<file path="config.mk">
export PLATFORM = asap7
export DESIGN_NAME = alu_instr_sequencer_flat
export DESIGN_NICKNAME = d
export VERILOG_FILES = /design/src/rtl/alu_instr_sequencer_if.sv /design/src/rtl/alu_instr_sequencer.sv /design/src/flat_wrapper.sv
export SDC_FILE = /design/constraint.sdc
export NUM_CORES = 1
export LEC_CHECK = 0
export ABC_AREA = 1
export BUFFER_PORTS_ARGS = -buffer_cell BUFx2_ASAP7_75t_R
export CAP_MARGIN = 20
export CELL_PAD_IN_SITES_DETAIL_PLACEMENT = 2
export CELL_PAD_IN_SITES_GLOBAL_PLACEMENT = 2
export CORE_UTILIZATION = 30
export CORNER = WC
export CTS_BUF_LIST = BUFx2_ASAP7_75t_R
export CTS_CLUSTER_DIAMETER = 25
export DETAILED_ROUTE_END_ITERATION = 16
export PLACE_DENSITY = 0.7
export SYNTH_ARGS = -nofsm -noshare
export SYNTH_HDL_FRONTEND = slang
export SYNTH_SLANG_ARGS = --single-unit
</file>
<file path="constraint.sdc">
# times in ps, capacitances in fF
create_clock -name clk -period 560 [get_ports clk]
set_input_delay 84 -clock clk [delete_from_list [all_inputs] [get_ports clk]]
set_output_delay 84 -clock clk [all_outputs]
set_load 1 [all_outputs]
</file>
<file path="src/rtl/alu_instr_sequencer_if.sv">
// Handshake bundle between the instruction sequencer (master) and the ALU (slave):
// operand/opcode issue on valid/ready, result returned on a single strobe.
interface alu_instr_sequencer_if;
  logic [7:0] a;
  logic [7:0] b;
  logic [2:0] opcode;
  logic       issue_valid;
  logic       issue_ready;
  logic       result_valid;
  logic [7:0] result_in;
  logic       carry_in;

  modport master (
    output a, b, opcode, issue_valid,
    input  issue_ready, result_valid, result_in, carry_in
  );

  modport slave (
    input  a, b, opcode, issue_valid,
    output issue_ready, result_valid, result_in, carry_in
  );
endinterface

</file>
<file path="src/rtl/alu_instr_sequencer.sv">
// Loadable-program instruction sequencer for the 8-bit ALU; captures {err, carry, result} per step.
// Optional result timeout is compiled in with `define ALU_SEQ_TIMEOUT_EN.
module alu_instr_sequencer #(
  parameter int DEPTH   = 8,
  parameter int AW      = 3,
  parameter int TIMEOUT = 15
) (
  input  logic                        clk,
  input  logic                        rst,
  input  logic                        prog_we,
  input  logic [AW-1:0]               prog_addr,
  input  logic [18:0]                 prog_wdata,
  input  logic                        start,
  input  logic [AW:0]                 len,
  alu_instr_sequencer_if.master       alu,
  input  logic [AW-1:0]               res_rd_addr,
  output logic [9:0]                  res_rd_data,
  output logic [AW-1:0]               pc,
  output logic                        busy,
  output logic                        done
);

  localparam logic [2:0] S_IDLE  = 3'd0;
  localparam logic [2:0] S_FETCH = 3'd1;
  localparam logic [2:0] S_ISSUE = 3'd2;
  localparam logic [2:0] S_WAIT  = 3'd3;
  localparam logic [2:0] S_DONE  = 3'd4;

  if (DEPTH != (1 << AW) || DEPTH < 2 || DEPTH > 16 || TIMEOUT < 1 || TIMEOUT > 15) begin : g_bad_param
    $error("alu_instr_sequencer: inconsistent DEPTH/AW/TIMEOUT");
  end

  logic [2:0]    r_state;
  logic [AW-1:0] r_pc;
  logic [AW:0]   r_len;
  logic [7:0]    r_a;
  logic [7:0]    r_b;
  logic [2:0]    r_opcode;
  logic [18:0]   r_prog_mem [DEPTH];
  logic [9:0]    r_res_buf  [DEPTH];

  logic          w_idle;
  logic [AW:0]   w_len_clamped;
  logic          w_last;
  logic          w_timeout;
  logic          w_res_take;
  logic [9:0]    w_res_word;

  assign w_idle        = (r_state == S_IDLE);
  assign w_len_clamped = (len > (AW+1)'(DEPTH)) ? (AW+1)'(DEPTH) : len;
  assign w_last        = ({1'b0, r_pc} == (r_len - (AW+1)'(1)));

`ifdef ALU_SEQ_TIMEOUT_EN
  logic [3:0] r_wait_cnt;

  // Counter is zero on the first WAIT cycle, so the timeout lands on WAIT cycle TIMEOUT.
  always_ff @(posedge clk or posedge rst) begin
    if (rst)                       r_wait_cnt <= 4'd0;
    else if (r_state != S_WAIT)    r_wait_cnt <= 4'd0;
    else if (!w_res_take)          r_wait_cnt <= r_wait_cnt + 4'd1;
  end

  assign w_timeout  = (r_wait_cnt == 4'(TIMEOUT - 1));
  assign w_res_word = alu.result_valid ? {1'b0, alu.carry_in, alu.result_in} : 10'h200;
`else
  assign w_timeout  = 1'b0;
  assign w_res_word = {1'b0, alu.carry_in, alu.result_in};
`endif

  assign w_res_take = alu.result_valid | w_timeout;

  // NOTE: every clocked block uses non-blocking assignments so all registers update
  // from the same pre-edge values regardless of block evaluation order.
  always_ff @(posedge clk or posedge rst) begin
    if (rst) begin
      r_state  <= S_IDLE;
      r_pc     <= '0;
      r_len    <= '0;
      r_a      <= 8'd0;
      r_b      <= 8'd0;
      r_opcode <= 3'd0;
    end else begin
      case (r_state)
        S_IDLE: begin
          if (start) begin
            if (len == '0) begin
              r_state <= S_DONE;
            end else begin
              r_len   <= w_len_clamped;
              r_pc    <= '0;
              r_state <= S_FETCH;
            end
          end
        end
        S_FETCH: begin
          {r_opcode, r_a, r_b} <= r_prog_mem[r_pc];
          r_state              <= S_ISSUE;
        end
        S_ISSUE: begin
          if (alu.issue_ready) r_state <= S_WAIT;
        end
        S_WAIT: begin
          if (w_res_take) begin
            if (w_last) begin
              r_state <= S_DONE;
            end else begin
              r_pc    <= r_pc + AW'(1);
              r_state <= S_FETCH;
            end
          end
        end
        S_DONE:  r_state <= S_IDLE;
        default: r_state <= S_IDLE;
      endcase
    end
  end

  // NOTE: the program store is deliberately left out of reset so it survives a mid-run
  // reset and maps onto plain RAM; only the result buffer is cleared.
  always_ff @(posedge clk) begin
    if (w_idle && prog_we) r_prog_mem[prog_addr] <= prog_wdata;
  end

  always_ff @(posedge clk or posedge rst) begin
    if (rst) begin
      for (int i = 0; i < DEPTH; i++) r_res_buf[i] <= 10'd0;
    end else if (r_state == S_WAIT && w_res_take) begin
      r_res_buf[r_pc] <= w_res_word;
    end
  end

  assign alu.a           = r_a;
  assign alu.b           = r_b;
  assign alu.opcode      = r_opcode;
  assign alu.issue_valid = (r_state == S_ISSUE);

  assign res_rd_data = r_res_buf[res_rd_addr];
  assign pc          = r_pc;
  assign busy        = !w_idle;
  assign done        = (r_state == S_DONE);

endmodule
</file>
<file path="src/flat_wrapper.sv">
// flat-port wrapper written by rule: the top's interface ports become plain ports
module alu_instr_sequencer_flat 
#(
  parameter int DEPTH   = 8,
  parameter int AW      = 3,
  parameter int TIMEOUT = 15
)
  (clk, rst, prog_we, prog_addr, prog_wdata, start, len, res_rd_addr, res_rd_data, pc, busy, done, alu_a, alu_b, alu_opcode, alu_issue_valid, alu_issue_ready, alu_result_valid, alu_result_in, alu_carry_in);
  alu_instr_sequencer_if alu_i ();
  input  logic clk;
  input  logic rst;
  input  logic prog_we;
  input  logic [AW-1:0] prog_addr;
  input  logic [18:0] prog_wdata;
  input  logic start;
  input  logic [AW:0] len;
  input  logic [AW-1:0] res_rd_addr;
  output logic [9:0] res_rd_data;
  output logic [AW-1:0] pc;
  output logic busy;
  output logic done;
  output wire logic [$bits(alu_i.a)-1:0] alu_a;
  output wire logic [$bits(alu_i.b)-1:0] alu_b;
  output wire logic [$bits(alu_i.opcode)-1:0] alu_opcode;
  output wire logic [$bits(alu_i.issue_valid)-1:0] alu_issue_valid;
  input wire logic [$bits(alu_i.issue_ready)-1:0] alu_issue_ready;
  input wire logic [$bits(alu_i.result_valid)-1:0] alu_result_valid;
  input wire logic [$bits(alu_i.result_in)-1:0] alu_result_in;
  input wire logic [$bits(alu_i.carry_in)-1:0] alu_carry_in;
  assign alu_a = alu_i.a;
  assign alu_b = alu_i.b;
  assign alu_opcode = alu_i.opcode;
  assign alu_issue_valid = alu_i.issue_valid;
  assign alu_i.issue_ready = alu_issue_ready;
  assign alu_i.result_valid = alu_result_valid;
  assign alu_i.result_in = alu_result_in;
  assign alu_i.carry_in = alu_carry_in;
  alu_instr_sequencer #(.DEPTH(DEPTH), .AW(AW), .TIMEOUT(TIMEOUT)) u_core (.clk(clk), .rst(rst), .prog_we(prog_we), .prog_addr(prog_addr), .prog_wdata(prog_wdata), .start(start), .len(len), .alu(alu_i), .res_rd_addr(res_rd_addr), .res_rd_data(res_rd_data), .pc(pc), .busy(busy), .done(done));
endmodule
</file>
* After elaboration in Yosys (flattened, before gate mapping)
Memory sizes are Yosys's and may differ from the RTL's. A register that Yosys moved wholly into a read port is not among the register bits.
Index checks and enable logic that the tools add are counted.
** Storage, ports and cells
- Bits in registers :: 90
- RAM bits :: 152
- Input bits :: 44
- Output and inout port bits :: 35
- Logic and storage cells :: 61
- Memories kept :: 1
** Memory list
- u_core.r_prog_mem :: depth 8, width 19, rd ports 1, clocked after Yosys merged registers in 1, wr ports 1, RTL line alu_instr_sequencer.sv:39 : logic [18:0] r_prog_mem [DEPTH];
** Cells by class
- Add/subtract/negate cells :: 2
- Order comparisons :: 4
- Equality and inequality tests :: 10
- Muxes and demuxes :: 20
- Bitwise logic cells :: 3
- Reductions and logical operators :: 10
** Operators with widths (count)
- $bwmux W80 :: 1
- $bmux W10 S3 :: 1
- $demux W10 S3 :: 1
- $mux W10 :: 3
- $mux W3 :: 9
- $pmux W3 S4 :: 1
- $ge A4 B4 Y1 const B :: 2
- $ne A2 B2 Y1 const B :: 4
- $not A3 Y4 :: 2
- $eq A3 B2 Y1 const B :: 2
- $pmux W3 S2 :: 1
- $reduce_and A3 Y1 :: 2
- $reduce_and A5 Y1 :: 1
- $eq A3 B4 Y1 :: 1
- $gt A4 B4 Y1 const B :: 1
- $logic_not A4 Y1 :: 1
- $lt A4 B1 Y1 const B :: 1
- $mux W4 :: 1
- $sub A4 B1 Y4 const B :: 1
- $add A3 B1 Y3 const B :: 1
- $eq A3 B1 Y1 const B :: 1
- $eq A3 B3 Y1 const B :: 1
- $logic_and A1 B1 Y1 :: 3
- $logic_not A3 Y1 :: 1
- other kinds (5) :: 6

* Depth between registers and ports, before layout
- Depth in word-level cells :: 6
- Gate-level depth with buffers :: 11
- Mapped depth without buffers :: 9

* Worst setup path after synthesis
OpenSTA, ideal clock, no wires.
- Path type :: reg-to-reg
- Start :: reg u_core.r_state[0]
- End :: reg u_core.r_res_buf[30] (netlist bit)
- Setup time :: 34.0 ps
- Arrival :: 390.9 ps
- Data required time :: 526.0 ps
- Slack :: 135.1 ps
- Cell stages (with the launch flop) :: 11
- Path buffers :: 2
- Clock period less this slack :: 424.9 ps
- Cell sequence :: DFFASRHQNx1 > INVx3 > NAND2x2 > NOR2x2 > AND2x4 > INVx3 > OR3x1 > BUFx6f > BUFx12f > NAND2x2 > OA21x2
** On the way
- Word-level cells in the longest chain between the ends :: 2
** RTL lines
- from (decl) :: RTL line alu_instr_sequencer.sv:33 : logic [2:0] r_state;
- from (signal assigned) :: RTL line alu_instr_sequencer.sv:76 : r_state <= S_IDLE;
- from (signal assigned) :: RTL line alu_instr_sequencer.sv:87 : r_state <= S_DONE;
- from (signal assigned) :: RTL line alu_instr_sequencer.sv:91 : r_state <= S_FETCH;
- $eq A3 B2 Y1 :: RTL line alu_instr_sequencer.sv:127 : end else if (r_state == S_WAIT && w_res_take) begin
- $logic_and A1 B1 Y1 :: RTL line alu_instr_sequencer.sv:127
- to (signal, indexed assignment) :: RTL line alu_instr_sequencer.sv:128 : r_res_buf[r_pc] <= w_res_word;
- to (decl) :: RTL line alu_instr_sequencer.sv:40 : logic [9:0] r_res_buf [DEPTH];
No other way between the ends.
A chain may end at the register's enable or synchronous reset.

* Final worst setup path
- Start :: reg u_core.r_state[1]
- End :: out alu_issue_valid
** On the way
- Word-level cells in the longest chain between the ends :: 1
** RTL lines
- $eq A3 B2 Y1 :: RTL line alu_instr_sequencer.sv:135 : assign alu.issue_valid = (r_state == S_ISSUE);
- to (decl) :: RTL line flat_wrapper.sv:25 : output wire logic [$bits(alu_i.issue_valid)-1:0] alu_issue_valid;
No other way between the ends.

==> results.py <==
metrics = {
    "flow_run": {
        "maxCapViolCount": 0,
    },
    "pwr": {
        "p_per_area_nw_per_um2": 9700,
        "power.total_mw": 1.90,
        "irDropWorstVdd_mv": 2.37,
        "p_leak_nw": 1960,
    },
    "critical_path": {
        "cp_data_required_time_ps": 476,
        "max_stage_delay_ps": 128,
        "cpMaxStageDelayCell": "DFFASRHQNx1",
        "cp-end-kind": "output port",
        "path_cells": "INVx1 > AND3x1 > BUFx2",
        "worstPathMaxFanout": 5,
        "cp.arrival_ps": 440,
        "r2r_slack_ps": 71,
        "crit_type": "reg2out",
        "start_kind": "register",
    },
    "sta": {
        "period_needed_ps": 524,
        "finalCritPeriodShare": 0.935,
        "final.setup.worst_slack_ps": 36.3,
        "final_max_slew_viol_count": 0,
        "worstMarginPinSlew_ps": 234,
        "setup_viol": 0,
        "fin_skew_ps": 22.8,
        "hold_viol_final": 0,
        "fmax_ghz": 1.91,
        "holdWs_ps": 21.2,
        "slew-limit-headroom": 0.269,
        "rsz0062_at_grt": "no",
        "tns_ps": 0,
    },
    "place": {
        "portBuffers": 77,
        "dp_slack_ps": 91.7,
        "place_area_um2": 183,
        "post-dp-hpwl_um": 2630,
        "place_congestion": 0.536,
        "dp.cells": 1508,
    },
    "synthesis": {
        "synth.top_cell.area_share": 0.251,
        "yosys.area.top_type": "DFFHQNx1",
        "synthCells": 1217,
        "syn_area_per_cell_um2": 0.145,
        "ys.flop_type": "DFFHQNx1",
        "synthTopCellsByArea": "DFFHQNx1, DFFASRHQNx1, AO21x1",
        "async_flop_share": 0.399,
        "yosysSeqAreaShare": 0.468,
        "yosys_register_bits": 253,
        "yosysMostFrequentCell": "AO21x1",
        "synth_cell_type_count": 36,
        "synth_common_cells": "AO21x1, NOR2x1, DFFHQNx1",
        "yosysWarnings": 1,
        "syn_area_um2": 177,
    },
    "cells_and_area": {
        "antenna_cells": 0,
        "final_nets": 1523,
        "layout-drive-gt1-share": 0.294,
        "instances_no_fill": 1691,
        "n_fill_cell": 3204,
        "design_area_um2": 196,
        "post-route-util": 0.337,
        "area_growth_pct": 11.0,
    },
    "global_route": {
        "first_global_vias": 11694,
        "overflow": 0,
        "grt_max_degree": 50,
        "grt_pass1_wl_um": 6630,
        "track_usage": 0.0753,
    },
    "clock_tree": {
        "cts_tree": "done",
        "clockRootBuffer": "BUFx2",
        "clkTransAtPathRegs_ps": 41,
        "numCtsBuffers": 49,
        "cts_htree_levels": 2,
        "clk_path_buf_depth": 3,
        "clock_latency_ps": 165,
        "clock_sinks": 253,
    },
    "status": {
        "status": "complete, no violations",
    },
    "floorplanning": {
        "coreArea_um2": 581,
        "die_y_um": 26.3,
        "die-area_um2": 690,
        "start_util": 0.304,
        "die_w_um": 26.3,
        "io_pins": 79,
        "rows": 89,
    },
    "drt": {
        "vias": 12024,
        "routed_wl_um": 4370,
        "drt_iter0_drc": 206,
        "wire_per_inst_um": 2.58,
        "drc": 0,
        "ant_nets": 0,
        "dr.pass1.iters": 4,
        "via_per_inst": 7.11,
    },
    "min_path": {
        "min_path_type": "in2reg",
    },
}
[what timing repair did]
| action | in CTS | in global routing |
|---|---|---|
| hold endpoints to repair | 277 | 148 |
| gates resized for setup | 3 | 1 |
| gates cloned | 0 | 0 |
| setup buffers | 1 | 0 |
| pin swaps | 0 | 0 |
| endpoints found under the setup margin | 2 | 1 |
| hold buffers | 76 | 21 |
[logic make-up (layout without fill, tap and decap cells)]
family / after synthesis / after routing / synth area share
DFF: 253 / 253 / 0.468
other: 2 / 102 / 0.000495
and+or+nand+nor: 345 / 345 / 0.182
AOI/OAI and AO/OA: 469 / 469 / 0.269
xor gates and xnor gates: 1 / 1 / 0.000908
buffers and inverters: 147 / 343 / 0.0798
[sequential cells by signal, summed over array words and instances (netlist names)]
register and flops:
u_core.r_res_buf 72, u_core.r_len 4, u_core.r_state 3, u_core.alu.b 8, u_core.alu.opcode 3, u_core.r_prog_mem 152, u_core.alu.a 8, u_core.pc 3
[where the power goes]
part	switching, mW	internal, mW	total, mW
clock network	0.161	0.109	0.271
logic	0.336	0.406	0.743
registers	0.136	0.753	0.889
[area by class of cell]
type / instances / area, um2 / area share
clock inverters: 8 / 0.525 / 0.00268
clock buffers: 77 / 5.61 / 0.0286
tie cells: 102 / 4.46 / 0.0228
inverters: 56 / 2.65 / 0.0135
well taps: 178 / 5.19 / 0.0265
flip-flops and latches: 253 / 82.6 / 0.421
multi-input cells: 815 / 79.8 / 0.407
repair buffers: 202 / 15.2 / 0.0776
[final timing paths]
path | start | depth (start not counted) | to
max reg2reg | u_core.r_state[0]$_DFFE_PP0P_ | 9 | u_core.r_res_buf[77]$_DFFE_PP0P_
min | alu_result_in[4] | 4 | u_core.r_res_buf[14]$_DFFE_PP0P_
min in group asynchronous | rst | 5 | u_core.r_res_buf[71]$_DFFE_PP0P_
max in group asynchronous | rst | 6 | u_core.r_res_buf[57]$_DFFE_PP0P_
max | u_core.r_state[1]$_DFFE_PP0P_ | 3 | alu_issue_valid
min reg2reg | u_core.alu.b[6]$_DFFE_PP0P_ | 1 | u_core.alu.b[6]$_DFFE_PP0P_
[critical path: cells and delay by family (launching register included)]
family                 cells  cell delay, ps
buffers and inverters      2              84
AND/OR/NAND/NOR            1              62
flip-flops                 1             128
[layer usage]
layer | track usage | vias up | wire length (um)
M4 | 0.0199 | 105 | 277
M1 | - | 4557 | -
M7 | 0 | - | 0
M6 | 0 | 0 | 0
M5 | 0.0158 | 0 | 101
M2 | 0.179 | 6920 | 1910
M3 | 0.151 | 442 | 2090
[cells in the final DEF, fill, tap and decap left out, types with 4 or more instances in the layout]
cell type and count:
NOR2x1 212, AND3x4 10, OA22x2 28, DFFASRHQNx1 101, AO21x1 304, INVx1 46, AND3x1 10, OA211x2 8
OR3x1 33, OAI21x1 31, AOI21x1 8, AO31x2 13, BUFx3 7, NAND2x2 4, AND4x1 6, OAI22x1 7
TIEHIx1 101, INVx2 13, DFFHQNx1 152, AND2x2 13, OA21x2 65, BUFx2 265, NAND2x1 49
No activity file was read; power rests on OpenSTA's default activity.
